`config.mk`:
```
export PLATFORM = asap7
export DESIGN_NAME = comparator_threshold_monitor
export DESIGN_NICKNAME = d
export VERILOG_FILES = /design/src/rtl/comparator_threshold_monitor.sv
export SDC_FILE = /design/constraint.sdc
export NUM_CORES = 1
export LEC_CHECK = 0
export BUFFER_PORTS_ARGS = -buffer_cell BUFx4_ASAP7_75t_R
export CORE_UTILIZATION = 55
export CORNER = WC
export CTS_BUF_LIST = BUFx4_ASAP7_75t_R BUFx8_ASAP7_75t_R
export CTS_CLUSTER_SIZE = 20
export DETAILED_ROUTE_END_ITERATION = 16
export PLACE_DENSITY_LB_ADDON = 0.3
export SKIP_CTS_REPAIR_TIMING = 1
export SKIP_LAST_GASP = 1
export SLEW_MARGIN = 20
export SYNTH_ARGS = -nofsm -noshare
export SYNTH_HDL_FRONTEND = slang
export SYNTH_SLANG_ARGS = --single-unit
export TNS_END_PERCENT = 50
```
`constraint.sdc`:
```
# times in ps, capacitances in fF
create_clock -name Clock_In -period 1280 [get_ports Clock_In]
set_clock_uncertainty 10 [all_clocks]
set_input_delay 256 -clock Clock_In [delete_from_list [all_inputs] [get_ports Clock_In]]
set_output_delay 256 -clock Clock_In [all_outputs]
set_load 0.5 [all_outputs]
```
`src/rtl/comparator_threshold_monitor.sv`:
```
// Streaming threshold monitor: registers lt/eq/gt of each sample against a programmable
// threshold, then debounces the result into an alarm with hysteresis. Optional min/max: THRESHOLD_MONITOR_MINMAX_EN.
module comparator_threshold_monitor #(
  parameter int unsigned DATA_WIDTH    = 16,
  parameter int unsigned PERSIST_WIDTH = 4
) (
  input  logic                     Clock_In,
  input  logic                     Reset_In,
  input  logic                     Clear_In,
  input  logic                     Threshold_Load_In,
  input  logic [DATA_WIDTH-1:0]    Threshold_In,
  input  logic [PERSIST_WIDTH-1:0] Persist_Count_In,
  input  logic                     Sample_Valid_In,
  input  logic [DATA_WIDTH-1:0]    Sample_Data_In,
  output logic                     Sample_Ready_Out,
  output logic                     Alarm_Out,
  output logic                     Alarm_Rise_Out,
  output logic                     Alarm_Fall_Out,
  output logic [DATA_WIDTH-1:0]    Max_Out,
  output logic [DATA_WIDTH-1:0]    Min_Out,
  output logic [15:0]              Sample_Count_Out
);

  typedef enum logic [1:0] {
    ST_IDLE,
    ST_PEND_SET,
    ST_ALARM,
    ST_PEND_CLR
  } state_t;

  logic [DATA_WIDTH-1:0]    r_thr;
  logic [PERSIST_WIDTH-1:0] r_persist;
  logic                     r_s1_valid;
  logic [2:0]               r_s1_flags;   // {lt, eq, gt}
  state_t                   r_state;
  state_t                   w_state_nxt;
  logic [PERSIST_WIDTH-1:0] r_cnt;
  logic [PERSIST_WIDTH-1:0] w_cnt_nxt;
  logic [PERSIST_WIDTH-1:0] w_cnt_inc;
  logic [PERSIST_WIDTH-1:0] w_persist_eff;
  logic                     r_rise;
  logic                     r_fall;
  logic                     w_rise_nxt;
  logic                     w_fall_nxt;
  logic                     w_alarm_cur;
  logic                     w_alarm_nxt;
  logic                     w_accept;
  logic                     w_lt;
  logic                     w_gt;
  logic [15:0]              r_count;

  assign Sample_Ready_Out = ~Clear_In & ~Threshold_Load_In;
  assign w_accept         = Sample_Valid_In & Sample_Ready_Out;
  assign w_persist_eff    = (r_persist == '0) ? PERSIST_WIDTH'(1) : r_persist;
  assign w_lt             = (r_s1_flags == 3'b100);
  assign w_gt             = (r_s1_flags == 3'b001);

  always_ff @(posedge Clock_In or negedge Reset_In) begin
    if (!Reset_In) begin
      r_thr     <= '1;
      r_persist <= PERSIST_WIDTH'(1);
    end else if (!Clear_In && Threshold_Load_In) begin
      r_thr     <= Threshold_In;
      r_persist <= Persist_Count_In;
    end
  end

  always_ff @(posedge Clock_In or negedge Reset_In) begin
    if (!Reset_In) begin
      r_s1_valid <= 1'b0;
      r_s1_flags <= '0;
    end else if (Clear_In) begin
      r_s1_valid <= 1'b0;
    end else begin
      r_s1_valid <= w_accept;
      if (w_accept) begin
        r_s1_flags <= {Sample_Data_In < r_thr, Sample_Data_In == r_thr, Sample_Data_In > r_thr};
      end
    end
  end

  always_ff @(posedge Clock_In or negedge Reset_In) begin
    if (!Reset_In) begin
      r_state <= ST_IDLE;
      r_cnt   <= '0;
      r_rise  <= 1'b0;
      r_fall  <= 1'b0;
    end else begin
      r_state <= w_state_nxt;
      r_cnt   <= w_cnt_nxt;
      r_rise  <= w_rise_nxt;
      r_fall  <= w_fall_nxt;
    end
  end

  always_comb begin
    w_state_nxt = r_state;
    w_cnt_nxt   = r_cnt;
    w_cnt_inc   = r_cnt + PERSIST_WIDTH'(1);
    if (r_s1_valid) begin
      case (r_state)
        ST_IDLE: begin
          if (w_gt) begin
            if (w_persist_eff == PERSIST_WIDTH'(1)) begin
              w_state_nxt = ST_ALARM;
              w_cnt_nxt   = '0;
            end else begin
              w_state_nxt = ST_PEND_SET;
              w_cnt_nxt   = PERSIST_WIDTH'(1);
            end
          end
        end
        ST_PEND_SET: begin
          if (w_gt) begin
            if (w_cnt_inc >= w_persist_eff) begin
              w_state_nxt = ST_ALARM;
              w_cnt_nxt   = '0;
            end else begin
              w_cnt_nxt   = w_cnt_inc;
            end
          end else if (w_lt) begin
            w_state_nxt = ST_IDLE;
            w_cnt_nxt   = '0;
          end
        end
        ST_ALARM: begin
          if (w_lt) begin
            if (w_persist_eff == PERSIST_WIDTH'(1)) begin
              w_state_nxt = ST_IDLE;
              w_cnt_nxt   = '0;
            end else begin
              w_state_nxt = ST_PEND_CLR;
              w_cnt_nxt   = PERSIST_WIDTH'(1);
            end
          end
        end
        ST_PEND_CLR: begin
          if (w_lt) begin
            if (w_cnt_inc >= w_persist_eff) begin
              w_state_nxt = ST_IDLE;
              w_cnt_nxt   = '0;
            end else begin
              w_cnt_nxt   = w_cnt_inc;
            end
          end else if (w_gt) begin
            w_state_nxt = ST_ALARM;
            w_cnt_nxt   = '0;
          end
        end
      endcase
    end
    // A load cancels any pending transition after the in-flight sample is evaluated,
    // so the alarm level itself is never changed by a load.
    if (Threshold_Load_In) begin
      w_cnt_nxt = '0;
      if (w_state_nxt == ST_PEND_SET) w_state_nxt = ST_IDLE;
      if (w_state_nxt == ST_PEND_CLR) w_state_nxt = ST_ALARM;
    end
    if (Clear_In) begin
      w_state_nxt = ST_IDLE;
      w_cnt_nxt   = '0;
    end
    w_alarm_cur = (r_state == ST_ALARM) || (r_state == ST_PEND_CLR);
    w_alarm_nxt = (w_state_nxt == ST_ALARM) || (w_state_nxt == ST_PEND_CLR);
    w_rise_nxt  = ~w_alarm_cur & w_alarm_nxt & ~Clear_In;
    w_fall_nxt  = w_alarm_cur & ~w_alarm_nxt & ~Clear_In;
  end

  assign Alarm_Out      = w_alarm_cur;
  assign Alarm_Rise_Out = r_rise;
  assign Alarm_Fall_Out = r_fall;

  always_ff @(posedge Clock_In or negedge Reset_In) begin
    if (!Reset_In) begin
      r_count <= '0;
    end else if (Clear_In) begin
      r_count <= '0;
    end else if (r_s1_valid && (r_count != 16'hFFFF)) begin
      r_count <= r_count + 16'd1;
    end
  end

  assign Sample_Count_Out = r_count;

`ifdef THRESHOLD_MONITOR_MINMAX_EN
  logic [DATA_WIDTH-1:0] r_s1_data;
  logic [DATA_WIDTH-1:0] r_max;
  logic [DATA_WIDTH-1:0] r_min;

  always_ff @(posedge Clock_In or negedge Reset_In) begin
    if (!Reset_In) begin
      r_s1_data <= '0;
    end else if (!Clear_In && w_accept) begin
      r_s1_data <= Sample_Data_In;
    end
  end

  always_ff @(posedge Clock_In or negedge Reset_In) begin
    if (!Reset_In) begin
      r_max <= '0;
      r_min <= '1;
    end else if (Clear_In) begin
      r_max <= '0;
      r_min <= '1;
    end else if (r_s1_valid) begin
      if (r_s1_data > r_max) r_max <= r_s1_data;
      if (r_s1_data < r_min) r_min <= r_s1_data;
    end
  end

  assign Max_Out = r_max;
  assign Min_Out = r_min;
`else
  assign Max_Out = '0;
  assign Min_Out = '1;
`endif

endmodule
```
`asap7_excerpts/config.mk`:
```
# Some lines of asap7/config.mk
# A value set with ?= is a default, which the design's own settings replace.
export DONT_USE_CELLS          = *x1p*_ASAP7* *xp*_ASAP7*
export DONT_USE_CELLS          += SDF* ICG*
export IO_PLACER_H             ?= M4
export IO_PLACER_V             ?= M5
export PLACE_DENSITY ?= 0.60
export MIN_ROUTING_LAYER       ?= M2
export MIN_CLK_ROUTING_LAYER   ?= M4
export MAX_ROUTING_LAYER       ?= M7
```
`asap7_excerpts/tech.lef`:
```
# Some lines of asap7/lef/asap7_tech_1x_201209.lef
LAYER M2
  TYPE ROUTING ;
  DIRECTION HORIZONTAL ;
  WIDTH 0.018 ;
  PITCH 0.045 0.036 ;
END M2
LAYER M3
  TYPE ROUTING ;
  DIRECTION VERTICAL ;
  PITCH 0.036 ;
  WIDTH 0.018 ;
END M3
LAYER M4
  TYPE ROUTING ;
  DIRECTION HORIZONTAL ;
  PITCH 0.048 ;
  WIDTH 0.024 ;
END M4
LAYER M5
  TYPE ROUTING ;
  DIRECTION VERTICAL ;
  PITCH 0.048 ;
  WIDTH 0.024 ;
END M5
LAYER M6
  TYPE ROUTING ;
  DIRECTION HORIZONTAL ;
  PITCH 0.064 ;
  WIDTH 0.032 ;
END M6
LAYER M7
  TYPE ROUTING ;
  DIRECTION VERTICAL ;
  PITCH 0.064 ;
  WIDTH 0.032 ;
  TYPE ROUTING ;
  DIRECTION VERTICAL ;
END M7
# Some lines of asap7/lef/asap7sc7p5t_28_R_1x_220121a.lef
SITE asap7sc7p5t
  CLASS CORE ;
  SIZE 0.054 BY 0.270 ;
END asap7sc7p5t
```
`asap7_excerpts/setRC.tcl`:
```
# Some lines of asap7/setRC.tcl
# kohm/um and fF/um, for estimates until the routed wires are extracted.
set_layer_rc -layer M2 -resistance 4.62311E-02 -capacitance 1.84542E-01
set_layer_rc -layer M3 -resistance 3.63251E-02 -capacitance 1.53955E-01
set_layer_rc -layer M4 -resistance 2.03083E-02 -capacitance 1.89434E-01
set_layer_rc -layer M5 -resistance 1.93005E-02 -capacitance 1.71593E-01
set_layer_rc -layer M6 -resistance 1.18619E-02 -capacitance 1.76146E-01
set_layer_rc -layer M7 -resistance 1.25311E-02 -capacitance 1.47030E-01
set_wire_rc -signal -resistance 3.23151E-02 -capacitance 1.73323E-01
set_wire_rc -clock -resistance 5.13971E-02 -capacitance 1.44549E-01
```
`asap7_excerpts/cells.lib`:
```
/* An excerpt, not the whole library; the values are those that the flow read. Cells: for some kinds
   of gate, the type with the most instances after synthesis of the first run. It also covers part
   of the worst setup path after synthesis of the first run. Some of that path's arcs have their
   delay table, in full. All files have the units and conditions of the first. Other cells,
   attributes and tables are omitted. */
/* asap7/lib/NLDM/asap7sc7p5t_INVBUF_RVT_SS_nldm_220122.lib.gz */
library (asap7sc7p5t_INVBUF_RVT_SS_nldm_211120) {
  delay_model : table_lookup;
  capacitive_load_unit (1,ff);
  leakage_power_unit : "1pW";
  time_unit : "1ps";
  voltage_unit : "1V";
  nom_temperature : 100;
  nom_voltage : 0.63;
  operating_conditions (PVT_0P63V_100C) {
    process : 1;
    temperature : 100;
    voltage : 0.63;
  }
  lu_table_template (delay_template_7x7_x1) {
    variable_1 : input_net_transition;
    variable_2 : total_output_net_capacitance;
  }
  cell (BUFx2_ASAP7_75t_R) {
    area : 0.0729;
    leakage_power () {
      value : 1885.9;
    }
    pin (Y) {
      direction : output;
      function : "A";
      timing () {
        related_pin : "A";
        timing_sense : positive_unate;
        timing_type : combinational;
        cell_fall (delay_template_7x7_x1) {
          index_1 ("5, 10, 20, 40, 80, 160, 320");
          index_2 ("1.44, 2.88, 5.76, 11.52, 23.04, 46.08, 92.16");
          values ( \
            "27.6902, 32.3373, 40.2369, 54.6986, 82.7959, 138.678, 250.223", \
            "29.3422, 33.9744, 41.8852, 56.3616, 84.4575, 140.361, 251.908", \
            "32.9584, 37.607, 45.5072, 60.0092, 88.1342, 144.035, 255.588", \
            "39.9892, 44.6455, 52.5143, 66.8659, 94.9252, 150.788, 262.339", \
            "51.0861, 56.051, 64.2226, 78.8034, 106.827, 162.144, 273.686", \
            "65.5947, 71.0918, 79.6918, 94.6481, 122.853, 178.479, 288.892", \
            "84.2326, 90.3932, 99.7744, 115.247, 143.56, 199.475, 310.949" \
          );
        }
      }
    }
    pin (A) {
      direction : input;
      capacitance : 0.5065;
      rise_capacitance : 0.5065;
      fall_capacitance : 0.506375;
    }
  }
  cell (INVx2_ASAP7_75t_R) {
    area : 0.05832;
    pin (Y) {
      direction : output;
      function : "!A";
      timing () {
        related_pin : "A";
        timing_sense : negative_unate;
        timing_type : combinational;
        cell_rise (delay_template_7x7_x1) {
          index_1 ("5, 10, 20, 40, 80, 160, 320");
          index_2 ("1.44, 2.88, 5.76, 11.52, 23.04, 46.08, 92.16");
          values ( \
            "9.24584, 13.9292, 23.2217, 41.7422, 78.5059, 152.194, 299.513", \
            "10.9434, 15.7006, 24.985, 43.476, 80.2601, 153.899, 301.223", \
            "14.43, 19.3887, 28.6687, 47.0249, 83.9176, 157.628, 304.745", \
            "19.1038, 26.0429, 36.1645, 54.5015, 91.3986, 164.954, 312.827", \
            "25.2373, 34.8508, 49.1032, 69.9361, 106.631, 179.957, 326.987", \
            "33.0349, 46.119, 65.9546, 95.3076, 137.415, 210.504, 357.275", \
            "42.7588, 60.8245, 88.3944, 128.872, 187.182, 271.311, 419" \
          );
        }
      }
    }
    pin (A) {
      direction : input;
      capacitance : 1.10936;
      rise_capacitance : 1.10936;
      fall_capacitance : 1.10765;
    }
  }
}
/* asap7/lib/NLDM/asap7sc7p5t_SEQ_RVT_SS_nldm_220123.lib */
library (asap7sc7p5t_SEQ_RVT_SS_nldm_220123) {
  cell (DFFASRHQNx1_ASAP7_75t_R) {
    area : 0.37908;
    leakage_power () {
      value : 4004.39;
    }
    pin (QN) {
      direction : output;
      function : "IQN";
    }
    pin (CLK) {
      direction : input;
      capacitance : 0.433982;
      rise_capacitance : 0.433982;
      fall_capacitance : 0.433396;
    }
    pin (D) {
      direction : input;
      capacitance : 0.527811;
      rise_capacitance : 0.527811;
      fall_capacitance : 0.521693;
    }
    pin (RESETN) {
      direction : input;
      capacitance : 0.704025;
      rise_capacitance : 0.704025;
      fall_capacitance : 0.701066;
    }
    pin (SETN) {
      direction : input;
      capacitance : 1.02641;
      rise_capacitance : 1.02641;
      fall_capacitance : 1.0259;
    }
    ff (IQN,IQNN) {
      clear : "!SETN";
      clocked_on : "CLK";
      next_state : "!D";
      preset : "!RESETN";
    }
  }
}
/* asap7/lib/NLDM/asap7sc7p5t_SIMPLE_RVT_SS_nldm_211120.lib.gz */
library (asap7sc7p5t_SIMPLE_RVT_SS_nldm_211120) {
  cell (NOR2x1_ASAP7_75t_R) {
    area : 0.08748;
    leakage_power () {
      value : 1352.53;
    }
    pin (Y) {
      direction : output;
      function : "(!A * !B)";
    }
    pin (A) {
      direction : input;
      capacitance : 0.940205;
      rise_capacitance : 0.913092;
      fall_capacitance : 0.940205;
    }
    pin (B) {
      direction : input;
      capacitance : 0.955654;
      rise_capacitance : 0.955654;
      fall_capacitance : 0.953931;
    }
  }
}
```
Cells and area after synthesis of the first run, for the excerpt's cell types
Instances and area: DFFASRHQNx1 (count 48, area of all instances 18.196 um2); BUFx2 (count 44, area of all instances 3.208 um2); NOR2x1 (count 34, area of all instances 2.974 um2); INVx2 (count 1, area of all instances 0.058 um2); other types (35) (count 199, area of all instances 19.581 um2); all cells (count 326, area of all instances 44.017 um2).

Cell delays on the worst setup path before layout of the first run
No wires, ideal clock.

Path type: input to output. Arrival at the input port: 256.0 ps.

Arc by arc: BUFx2 (arc A to Y, transitions fall to fall, slew at the input 0.0 ps, fanout 7, load 4.89 fF, cell delay 36.2 ps, output arrival 292.2 ps); OR2x2 (arc B to Y, transitions fall to fall, slew at the input 31.4 ps, fanout 5, load 4.31 fF, cell delay 51.8 ps, output arrival 344.0 ps); INVx2 (arc A to Y, transitions fall to rise, slew at the input 31.7 ps, fanout 3, load 1.80 fF, cell delay 18.7 ps, output arrival 362.7 ps).

Data arrival time: 362.7 ps. Required time: 1014.0 ps. Setup slack: 651.3 ps.

==> results of run 1 <==
-- kinds of logic after synthesis --
kind of cell	count (synthesis)
buffers and inverters	81
AOI/OAI and AO/OA	76
DFF	48
adders and majority gates	1
other	2
xor gates and xnor gates	12
and+or+nand+nor	106
-- worst max-delay path: cells and delay by family --
kind          cells  cell delay (ps)
buf+inv           3              103
simple gates      1               53
-- power breakdown --
group | internal [uW] | switching [uW]
clock | 6.30 | 11.2
sequential | 26.1 | 3.34
combinational | 9.30 | 8.19
-- final cells by class --
class,instances,area (sq um)
clock buffer,5,0.510
inverter,33,1.46
sequential,48,18.2
tap,64,1.87
clock inverter,3,0.219
timing repair buffer,62,6.47
fill,446,24.1
multi-input combinational,195,20.7
tie,80,3.50
-- routing by layer --
| layer | part of all wire (%) | GRT usage [%] | routed length (um) | up-vias |
|---|---|---|---|---|
| M1 | - | - | - | 1184 |
| M2 | 35 | 15.9 | 268 | 1608 |
| M3 | 47 | 15.4 | 357 | 191 |
| M4 | 9.5 | 2.82 | 72 | 63 |
| M5 | 7.4 | 3.93 | 56 | 0 |
| M6 | 0 | 0 | 0 | 0 |
| M7 | 0 | 0 | 0 | - |
-- how the worst min path moves through the flow --
stage,endpoint,cells after the start
2_1_floorplan,Sample_Count_Out[14],1
3_3_place_gp,Sample_Count_Out[14],1
3_5_place_dp,Sample_Count_Out[14],1
4_1_cts,Sample_Count_Out[14],1
5_1_grt,Sample_Count_Out[14],1
6_report,Sample_Count_Out[14],1
-- flip-flops by register name (all words and copies together) (netlist names) --
register          count
Alarm_Rise_Out        1
r_cnt                 4
Alarm_Fall_Out        1
Sample_Count_Out     16
r_persist             4
r_s1_flags            3
r_thr                16
r_s1_valid            1
r_state               2
-- through the flow --
step	hold slack (ps)	worst slack, ps	instance area (sq um)	std cells
finish	74.9	600	52.9	490
floorplan	79.1	651	47.4	404
detailed placement	83.4	600	52.2	482
global route	79.4	596	52.9	490
global placement	81.4	602	51.8	480
CTS	75.9	599	52.9	490
-- cell usage in the layout, fill, tap and decap left out, types with 2 or more instances in the layout --
master,synthesis,layout
BUFx4,0,65
TIEHIx1,1,64
DFFASRHQNx1,48,48
NOR2x1,34,34
INVx1,32,32
AO21x1,29,29
OR3x1,16,16
TIELOx1,1,16
AND3x1,10,10
OAI21x1,10,10
AND2x2,10,10
NAND2x1,9,9
OA211x2,9,9
OR2x2,7,7
XNOR2x2,7,7
AND4x1,6,6
AOI21x1,6,6
OAI22x1,5,5
OR4x1,4,4
AOI221x1,3,3
XOR2x2,3,3
OR5x1,3,3
OR4x2,3,3
AOI22x1,3,3
OA21x2,3,3
INVx2,1,2
AO32x1,2,2
AOI211x1,2,2
AO22x1,2,2
XNOR2x1,2,2
==> flow_summary_export.csv, run 1 <==
group,metric,value,unit
synth,netlist_instances,326,
synth,ys_warn_count,1,
placement,io_buffers,60,
clock_tree,clock-sinks,48,
floorplanning,rows,32,
placement,dpl.hpwl,611,um
worst_setup_path,crit_path_end_kind,"output port",
floorplanning,die_w,10.9,um
floorplanning,die-height,10.9,um
timing,relSlewSlack,38.6,%
worst_setup_path,slowest_stage,"OR2x2",
run_status,outcome,"complete, no violations",
routing,ant_nets,0,
timing,fin_crit,680,ps
timing,hold_violations,0,
synth,synthAdderAreaFrac,0.298,%
routing,post_drt_wl_per_cell,1.54,um
finish,drive_gt1_share,27.5,%
min_path,min_from,"Sample_Count_Out[15]",
worst_setup_path,critPathMaxFanout,7,
worst_setup_path,reg2reg_from,"Sample_Count_Out[0]",
timing,rsz0062_at_grt,"no",
synth,synthFlopType,"DFFASRHQNx1",
synth,yosysTopAreaCell,"DFFASRHQNx1",
worst_setup_path,critPathLaunchType,"input pin",
run,drv_cap,0,
floorplanning,start_util,57.2,%
worst_setup_path,crit_end,"Sample_Ready_Out",
routing,vias_per_cell,6.22,
clock_tree,cts.clk_slew.worst_paths,43,ps
synth,ys_ff_latch,48,
global_routing,grt_max_degree,49,
worst_setup_path,worst_ep_required_time,1014,ps
worst_setup_path,cp_cell_sequence,"BUFx4 > OR2x2 > INVx2 > BUFx4",
timing,setup_viol,0,
worst_setup_path,regToRegEndpoint,"Sample_Count_Out[10]",
worst_setup_path,ff2ff_path_depth,7,
routing,drt-total-wl,755,um
routing,detail_route.iter0.violations,50,
synth,syn_area,44.0,sq um
synth,synth_xor_area_share,4.44,%
clock_tree,clock_latency,84,ps
routing,remaining_drc_errors,0,
synth,synth-simple-area-share,22.3,%
worst_setup_path,path_class,"input pin to output port",
synth,synth.most_common_cell,"DFFASRHQNx1",
finish,syn_to_final_growth,20.1,%
synth,ys_async_sr_fraction,100,%
timing,timing.fmax,1470,MHz
worst_setup_path,r2r_slack,761,ps
clock_tree,clk_path_buf_depth,2,
worst_setup_path,worstSetupStartpoint,"Clear_In",
clock_tree,htreeDepth,2,
global_routing,grt_pass1_wl,1.24,mm
floorplanning,dieArea,120,sq um
worst_setup_path,cp.arrival,414,ps
floorplanning,coreArea,77.0,sq um
synth,synth_cell_types,39,
synth,yosysSeqAreaShare,41.3,%
finish,nets,466,
power_and_ir_drop,total_power,65.0,uW
synth,synth_comb_area_leader,"simple AND/OR/NAND/NOR gates",
placement,place_congestion,0.548,
power_and_ir_drop,p_leak,0.554,uW
timing,period_share,53.2,%
timing,fin_tns_setup,0,ps
timing,worst_slew_pin_slew,196,ps
finish,fin_util,68.7,%
power_and_ir_drop,power_density,1230,mW/mm^2
global_routing,grt_pass1_vias,2884,
synth,synthTopCellsByArea,"DFFASRHQNx1 (41%), BUFx2 (7.3%), NOR2x1 (6.8%), AO21x1 (5.8%), INVx1 (3.2%)",
power_and_ir_drop,ir_drop,0.553,mV
routing,via_count,3046,
global_routing,overflow,0,
clock_tree,numCtsBuffers,5,
worst_setup_path,cp_common_cell,"BUFx4",
worst_setup_path,cp_slowest_stage_delay,53,ps
synth,synth_compound_area_share,19.9,%
clock_tree,clockRootBuffer,"BUFx4",
routing,drt_first_pass_iters,4,
clock_tree,cts_tree,"done",
synth,synth_common_cells,"DFFASRHQNx1 (48), BUFx2 (44), NOR2x1 (34)",
synth,syn_avg_cell_area,0.135,sq um
global_routing,grt_usage,7.74,%
finish,antenna_cells,0,
synth,synth_top_area_share,41.3,%
timing,finalMaxSlewViolations,0,
min_path,hold_class,"register to register",
floorplanning,io_pins,93,
Note: power is estimated with default switching activity, not from simulation.
==> inputs of run 2 (changes only) <==
Settings changed: CORE_UTILIZATION 55 to 50.
Clock period 1280 ps to 620 ps, I/O delays scaled along.
==> run 2 against run 1 <==
  * Power increased by 110%
  * Via count increased by 2.2%
  * Global-route usage decreased by 0.22 points
  * Register-to-register slack got worse by 650 ps
  * Combinational power increased by 100%
  * Utilization decreased by 7.0 points
  * Die area increased by 8.1%
  * Critical path depth increased by 3
  * Sequential share of layout area about the same
  * Final area about the same
  * Hold slack got worse by 22 ps
  * Critical endpoint is now Sample_Count_Out[10]
  * Largest cell class unchanged
  * Largest power group unchanged
==> flow_summary_export.csv, run 2 (synthesis gave the netlist of run 1 again) <==
group,metric,value,unit
finish,syn_to_final_growth,20.2,%
run,drv_cap,0,
routing,drt_first_pass_iters,3,
clock_tree,htreeDepth,2,
worst_setup_path,worstSetupStartpoint,"Sample_Count_Out[0]",
routing,ant_nets,0,
routing,remaining_drc_errors,0,
routing,post_drt_wl_per_cell,1.53,um
clock_tree,clock_latency,83,ps
timing,setup_viol,0,
worst_setup_path,r2r_slack,106,ps
finish,fillers,475,
timing,hold_violations,0,
power_and_ir_drop,ir_drop,1.01,mV
clock_tree,clock-sinks,48,
clock_tree,cts_tree,"done",
floorplanning,io_pins,93,
timing,finalMaxSlewViolations,0,
floorplanning,coreArea,85.8,sq um
routing,vias_per_cell,6.30,
worst_setup_path,crit_path_end_kind,"register",
finish,final_common_cell,"BUFx4",
placement,place_congestion,0.540,
worst_setup_path,ff2ff_path_depth,7,
finish,design_area,52.9,sq um
floorplanning,rows,34,
timing,worst_slew_pin_slew,189,ps
floorplanning,start_util,51.3,%
timing,period_share,82.9,%
routing,highest_layer,"M5",
clock_tree,clockRootBuffer,"BUFx4",
finish,drive_gt1_share,27.5,%
routing,wl_m2,256,um
worst_setup_path,worst-path-stages,7,
placement,dp_slack,115,ps
worst_setup_path,slowest_stage,"DFFASRHQNx1",
routing,detail_route.iter0.violations,87,
routing,wl_m4,88,um
routing,drt-total-wl,758,um
worst_setup_path,worst_ep_required_time,667,ps
worst_setup_path,critPathMaxFanout,8,
worst_setup_path,critPathLaunchType,"register",
worst_setup_path,crit_family,"simple AND/OR/NAND/NOR gates",
global_routing,overflow,0,
worst_setup_path,cp_cell_sequence,"OR5x1 > NOR3x1 > AO31x2 > OR2x2 > OR4x1 > XNOR2x1 > AND2x4",
worst_setup_path,path_class,"register to register",
placement,dpl.hpwl,599,um
timing,fin_tns_setup,0,ps
clock_tree,numCtsBuffers,5,
routing,via_count,3114,
worst_setup_path,cp_num_buf_inv,0,
run_status,outcome,"complete, no violations",
global_routing,grt_usage,7.51,%
finish,nets,466,
finish,antenna_cells,0,
finish,mostFrequentLayoutCells,"BUFx4 (65), TIEHIx1 (64), DFFASRHQNx1 (48)",
floorplanning,dieArea,130,sq um
timing,relSlewSlack,41.0,%
floorplanning,die-height,11.4,um
clock_tree,clk_path_buf_depth,2,
power_and_ir_drop,p_leak,0.549,uW
worst_setup_path,regToRegEndpoint,"Sample_Count_Out[10]",
worst_setup_path,cp.arrival,561,ps
placement,io_buffers,60,
placement,place_area,52.1,sq um
global_routing,grt_pass1_wl,1.26,mm
power_and_ir_drop,total_power,136,uW
worst_setup_path,crit_end,"Sample_Count_Out[10]",
timing,timing.fmax,1950,MHz
min_path,hold_class,"input pin to register",
power_and_ir_drop,power_density,2560,mW/mm^2
worst_setup_path,cp_slowest_stage_delay,128,ps
clock_tree,cts.clk_slew.worst_paths,41,ps
global_routing,grt_max_degree,49,
global_routing,grt_pass1_vias,2993,
worst_setup_path,reg2reg_from,"Sample_Count_Out[0]",
timing,fin_crit,514,ps
timing,rsz0062_at_grt,"no",
timing,setup_ws,106,ps
routing,wl_m3,358,um
floorplanning,die_w,11.4,um
## run 2: worst min-delay path by stage
stage / start / endpoint / depth (start not counted)
after CTS: Clear_In / Sample_Count_Out[11] / 2
after floorplan: Reset_In / r_persist[0] / 0
after global placement: Sample_Count_Out[15] / Sample_Count_Out[14] / 1
final: Clear_In / Sample_Count_Out[11] / 2
after detailed placement: Sample_Count_Out[15] / Sample_Count_Out[14] / 1
after global routing: Clear_In / Sample_Count_Out[11] / 2
## run 2: power by group
part           switching, uW  leakage, uW  total, uW  internal, uW
sequential              6.96       0.0987       60.9          53.8
clock                   22.2       0.0130       38.5          16.4
combinational           16.8        0.437       36.2          19.0
## run 2: cell type report
| cell class | instances | area, sq um | area share [%] |
|---|---|---|---|
| inverter | 33 | 1.46 | 2.76 |
| tie | 80 | 3.50 | 6.61 |
| sequential | 48 | 18.2 | 34.4 |
| tap | 68 | 1.98 | 3.75 |
| clock buffer | 6 | 0.685 | 1.30 |
| multi-input combinational | 195 | 20.7 | 39.0 |
| timing repair buffer | 62 | 6.31 | 11.9 |
| clock inverter | 2 | 0.117 | 0.220 |
## run 2: metrics by stage
stage	hold WS [ps]	util, %	cells
detailed placement	84.0	60.8	486
global route	50.8	61.7	494
floorplan	71.2	-	404
global placement	81.2	60.8	486
finish	52.4	61.7	494
CTS	52.7	61.7	494
## run 2: routing by layer
| layer | track usage (%) | vias to the layer above |
|---|---|---|
| M6 | 0 | 0 |
| M3 | 14.6 | 201 |
| M4 | 3.35 | 58 |
| M7 | 0 | - |
| M1 | - | 1183 |
| M5 | 3.34 | 0 |
| M2 | 15.8 | 1672 |
==> inputs of run 3 (changes only) <==
Settings changed: CORE_UTILIZATION 50 to 55.
Clock period 620 ps to 525 ps, I/O delays scaled along.
==> run 3 against run 2 <==
  * Final area up 1.1%
  * Power up 22%
  * Maximum frequency up 5.0%
  * Hold slack got worse by 14 ps
  * Sequential power is 18% higher
  * Clock power is 29% higher
  * First-iteration DRC count decreased by 11%
  * Critical path depth stayed put
  * Via count increased by 1.5%
  * Largest cell class unchanged
  * Largest power group unchanged
==> flow_summary_export.csv, run 3 (synthesis gave the netlist of run 1 again) <==
group,metric,value,unit
floorplanning,die_w,10.9,um
worst_setup_path,path_class,"register to register",
routing,post_drt_wl_per_cell,1.59,um
routing,detail_route.iter0.violations,77,
run_status,outcome,"complete, no violations",
timing,timing.fmax,2040,MHz
routing,vias_per_cell,6.35,
worst_setup_path,critPathMaxFanout,8,
power_and_ir_drop,p_leak,0.564,uW
finish,drive_gt1_share,28.8,%
floorplanning,rows,32,
placement,dp_slack,41.6,ps
clock_tree,clockRootBuffer,"BUFx4",
routing,ant_nets,0,
finish,mostFrequentLayoutCells,"BUFx4 (67), TIEHIx1 (64), DFFASRHQNx1 (48)",
timing,hold_violations,0,
timing,fin_tns_setup,0,ps
placement,io_buffers,60,
worst_setup_path,worst_ep_required_time,571,ps
placement,place_congestion,0.552,
placement,dpl.hpwl,631,um
clock_tree,clk_path_buf_depth,2,
finish,antenna_cells,0,
routing,via_count,3160,
min_path,hold_depth,2,
routing,drt_first_pass_iters,3,
timing,worst_slew_pin_slew,189,ps
floorplanning,start_util,57.2,%
min_path,hold_class,"input pin to register",
global_routing,grt_pass1_wl,1.33,mm
worst_setup_path,critPathLaunchType,"register",
worst_setup_path,ff2ff_path_depth,7,
clock_tree,cts.clk_slew.worst_paths,40,ps
clock_tree,cts_tree,"done",
finish,nets,474,
floorplanning,io_pins,93,
power_and_ir_drop,total_power,165,uW
global_routing,grt_usage,8.24,%
global_routing,grt_max_degree,49,
floorplanning,coreArea,77.0,sq um
timing,fin_crit,490,ps
finish,syn_to_final_growth,21.5,%
worst_setup_path,crit_path_end_kind,"register",
clock_tree,htreeDepth,2,
clock_tree,clock-sinks,48,
worst_setup_path,r2r_slack,35,ps
timing,setup_ws,35.5,ps
clock_tree,clock_latency,83,ps
power_and_ir_drop,power_density,3080,mW/mm^2
worst_setup_path,worstSetupStartpoint,"Sample_Count_Out[2]",
global_routing,overflow,0,
clock_tree,numCtsBuffers,5,
worst_setup_path,cp.arrival,536,ps
timing,rsz0062_at_grt,"no",
timing,setup_viol,0,
routing,remaining_drc_errors,0,
worst_setup_path,reg2reg_from,"Sample_Count_Out[2]",
timing,relSlewSlack,40.9,%
routing,drt-total-wl,792,um
timing,period_share,93.2,%
min_path,min_from,"Clear_In",
finish,final_common_cell,"BUFx4",
power_and_ir_drop,ir_drop,1.36,mV
worst_setup_path,crit_end,"Sample_Count_Out[10]",
floorplanning,die-height,10.9,um
timing,finalMaxSlewViolations,0,
worst_setup_path,regToRegEndpoint,"Sample_Count_Out[10]",
floorplanning,dieArea,120,sq um
run,drv_cap,0,
global_routing,grt_pass1_vias,3153,
## run 3: cell count changes in the layout (fill, tap and decap cells not counted), sizes merged
cell	before	now
INV	35	33
BUF	68	78
## run 3: per-layer routing
layer / vias up / wire length (um) / GRT usage, %
M7: - / 0 / 0
M1: 1200 / - / -
M6: 0 / 0 / 0
M5: 0 / 49 / 3.45
M3: 232 / 408 / 17.7
M2: 1669 / 243 / 15.6
M4: 59 / 91 / 3.52
## run 3: critical path: stages, from the launching register on
cell         delay [ps]
DFFASRHQNx1         111
OR5x1                89
NOR3x1               29
AO31x2               57
OR2x2                55
OR4x1                44
XNOR2x1              37
AND2x4               31
## run 3: worst min-delay path by stage
| stage | end | slack (ps) |
|---|---|---|
| 2_1_floorplan | r_persist[0] | 52 |
| 3_3_place_gp | Sample_Count_Out[14] | 81 |
| 3_5_place_dp | Sample_Count_Out[14] | 83 |
| 4_1_cts | Sample_Count_Out[11] | 37 |
| 5_1_grt | Sample_Count_Out[11] | 37 |
| 6_report | Sample_Count_Out[11] | 38 |
## run 3: layout make-up
cell class	count	area, sq um
well taps	64	1.87
repair buffers	70	6.93
inverters	33	1.46
clock buffers	8	0.889
flip-flops and latches	48	18.2
tie cells	80	3.50
fillers	441	23.5
multi-input cells	195	20.7
## run 3: through the flow
step                      utilization, %  hold slack [ps]  cell area (sq um)  std cells
final                               69.5             38.5               53.5        498
after global routing                69.5             37.1               53.5        498
after CTS                           69.5             37.2               53.5        498
after detailed placement            68.3             82.6               52.6        490
after global placement              68.3             81.2               52.6        490
after floorplan                        -             52.2               47.4        404
## run 3: report_power, final
part / internal (uW) / switching (uW) / leakage (uW)
Combinational: 22.6 / 20.2 / 0.450
Clock: 23.8 / 26.0 / 0.0149
Sequential: 63.6 / 8.06 / 0.0987
Total: 110 / 54.3 / 0.564
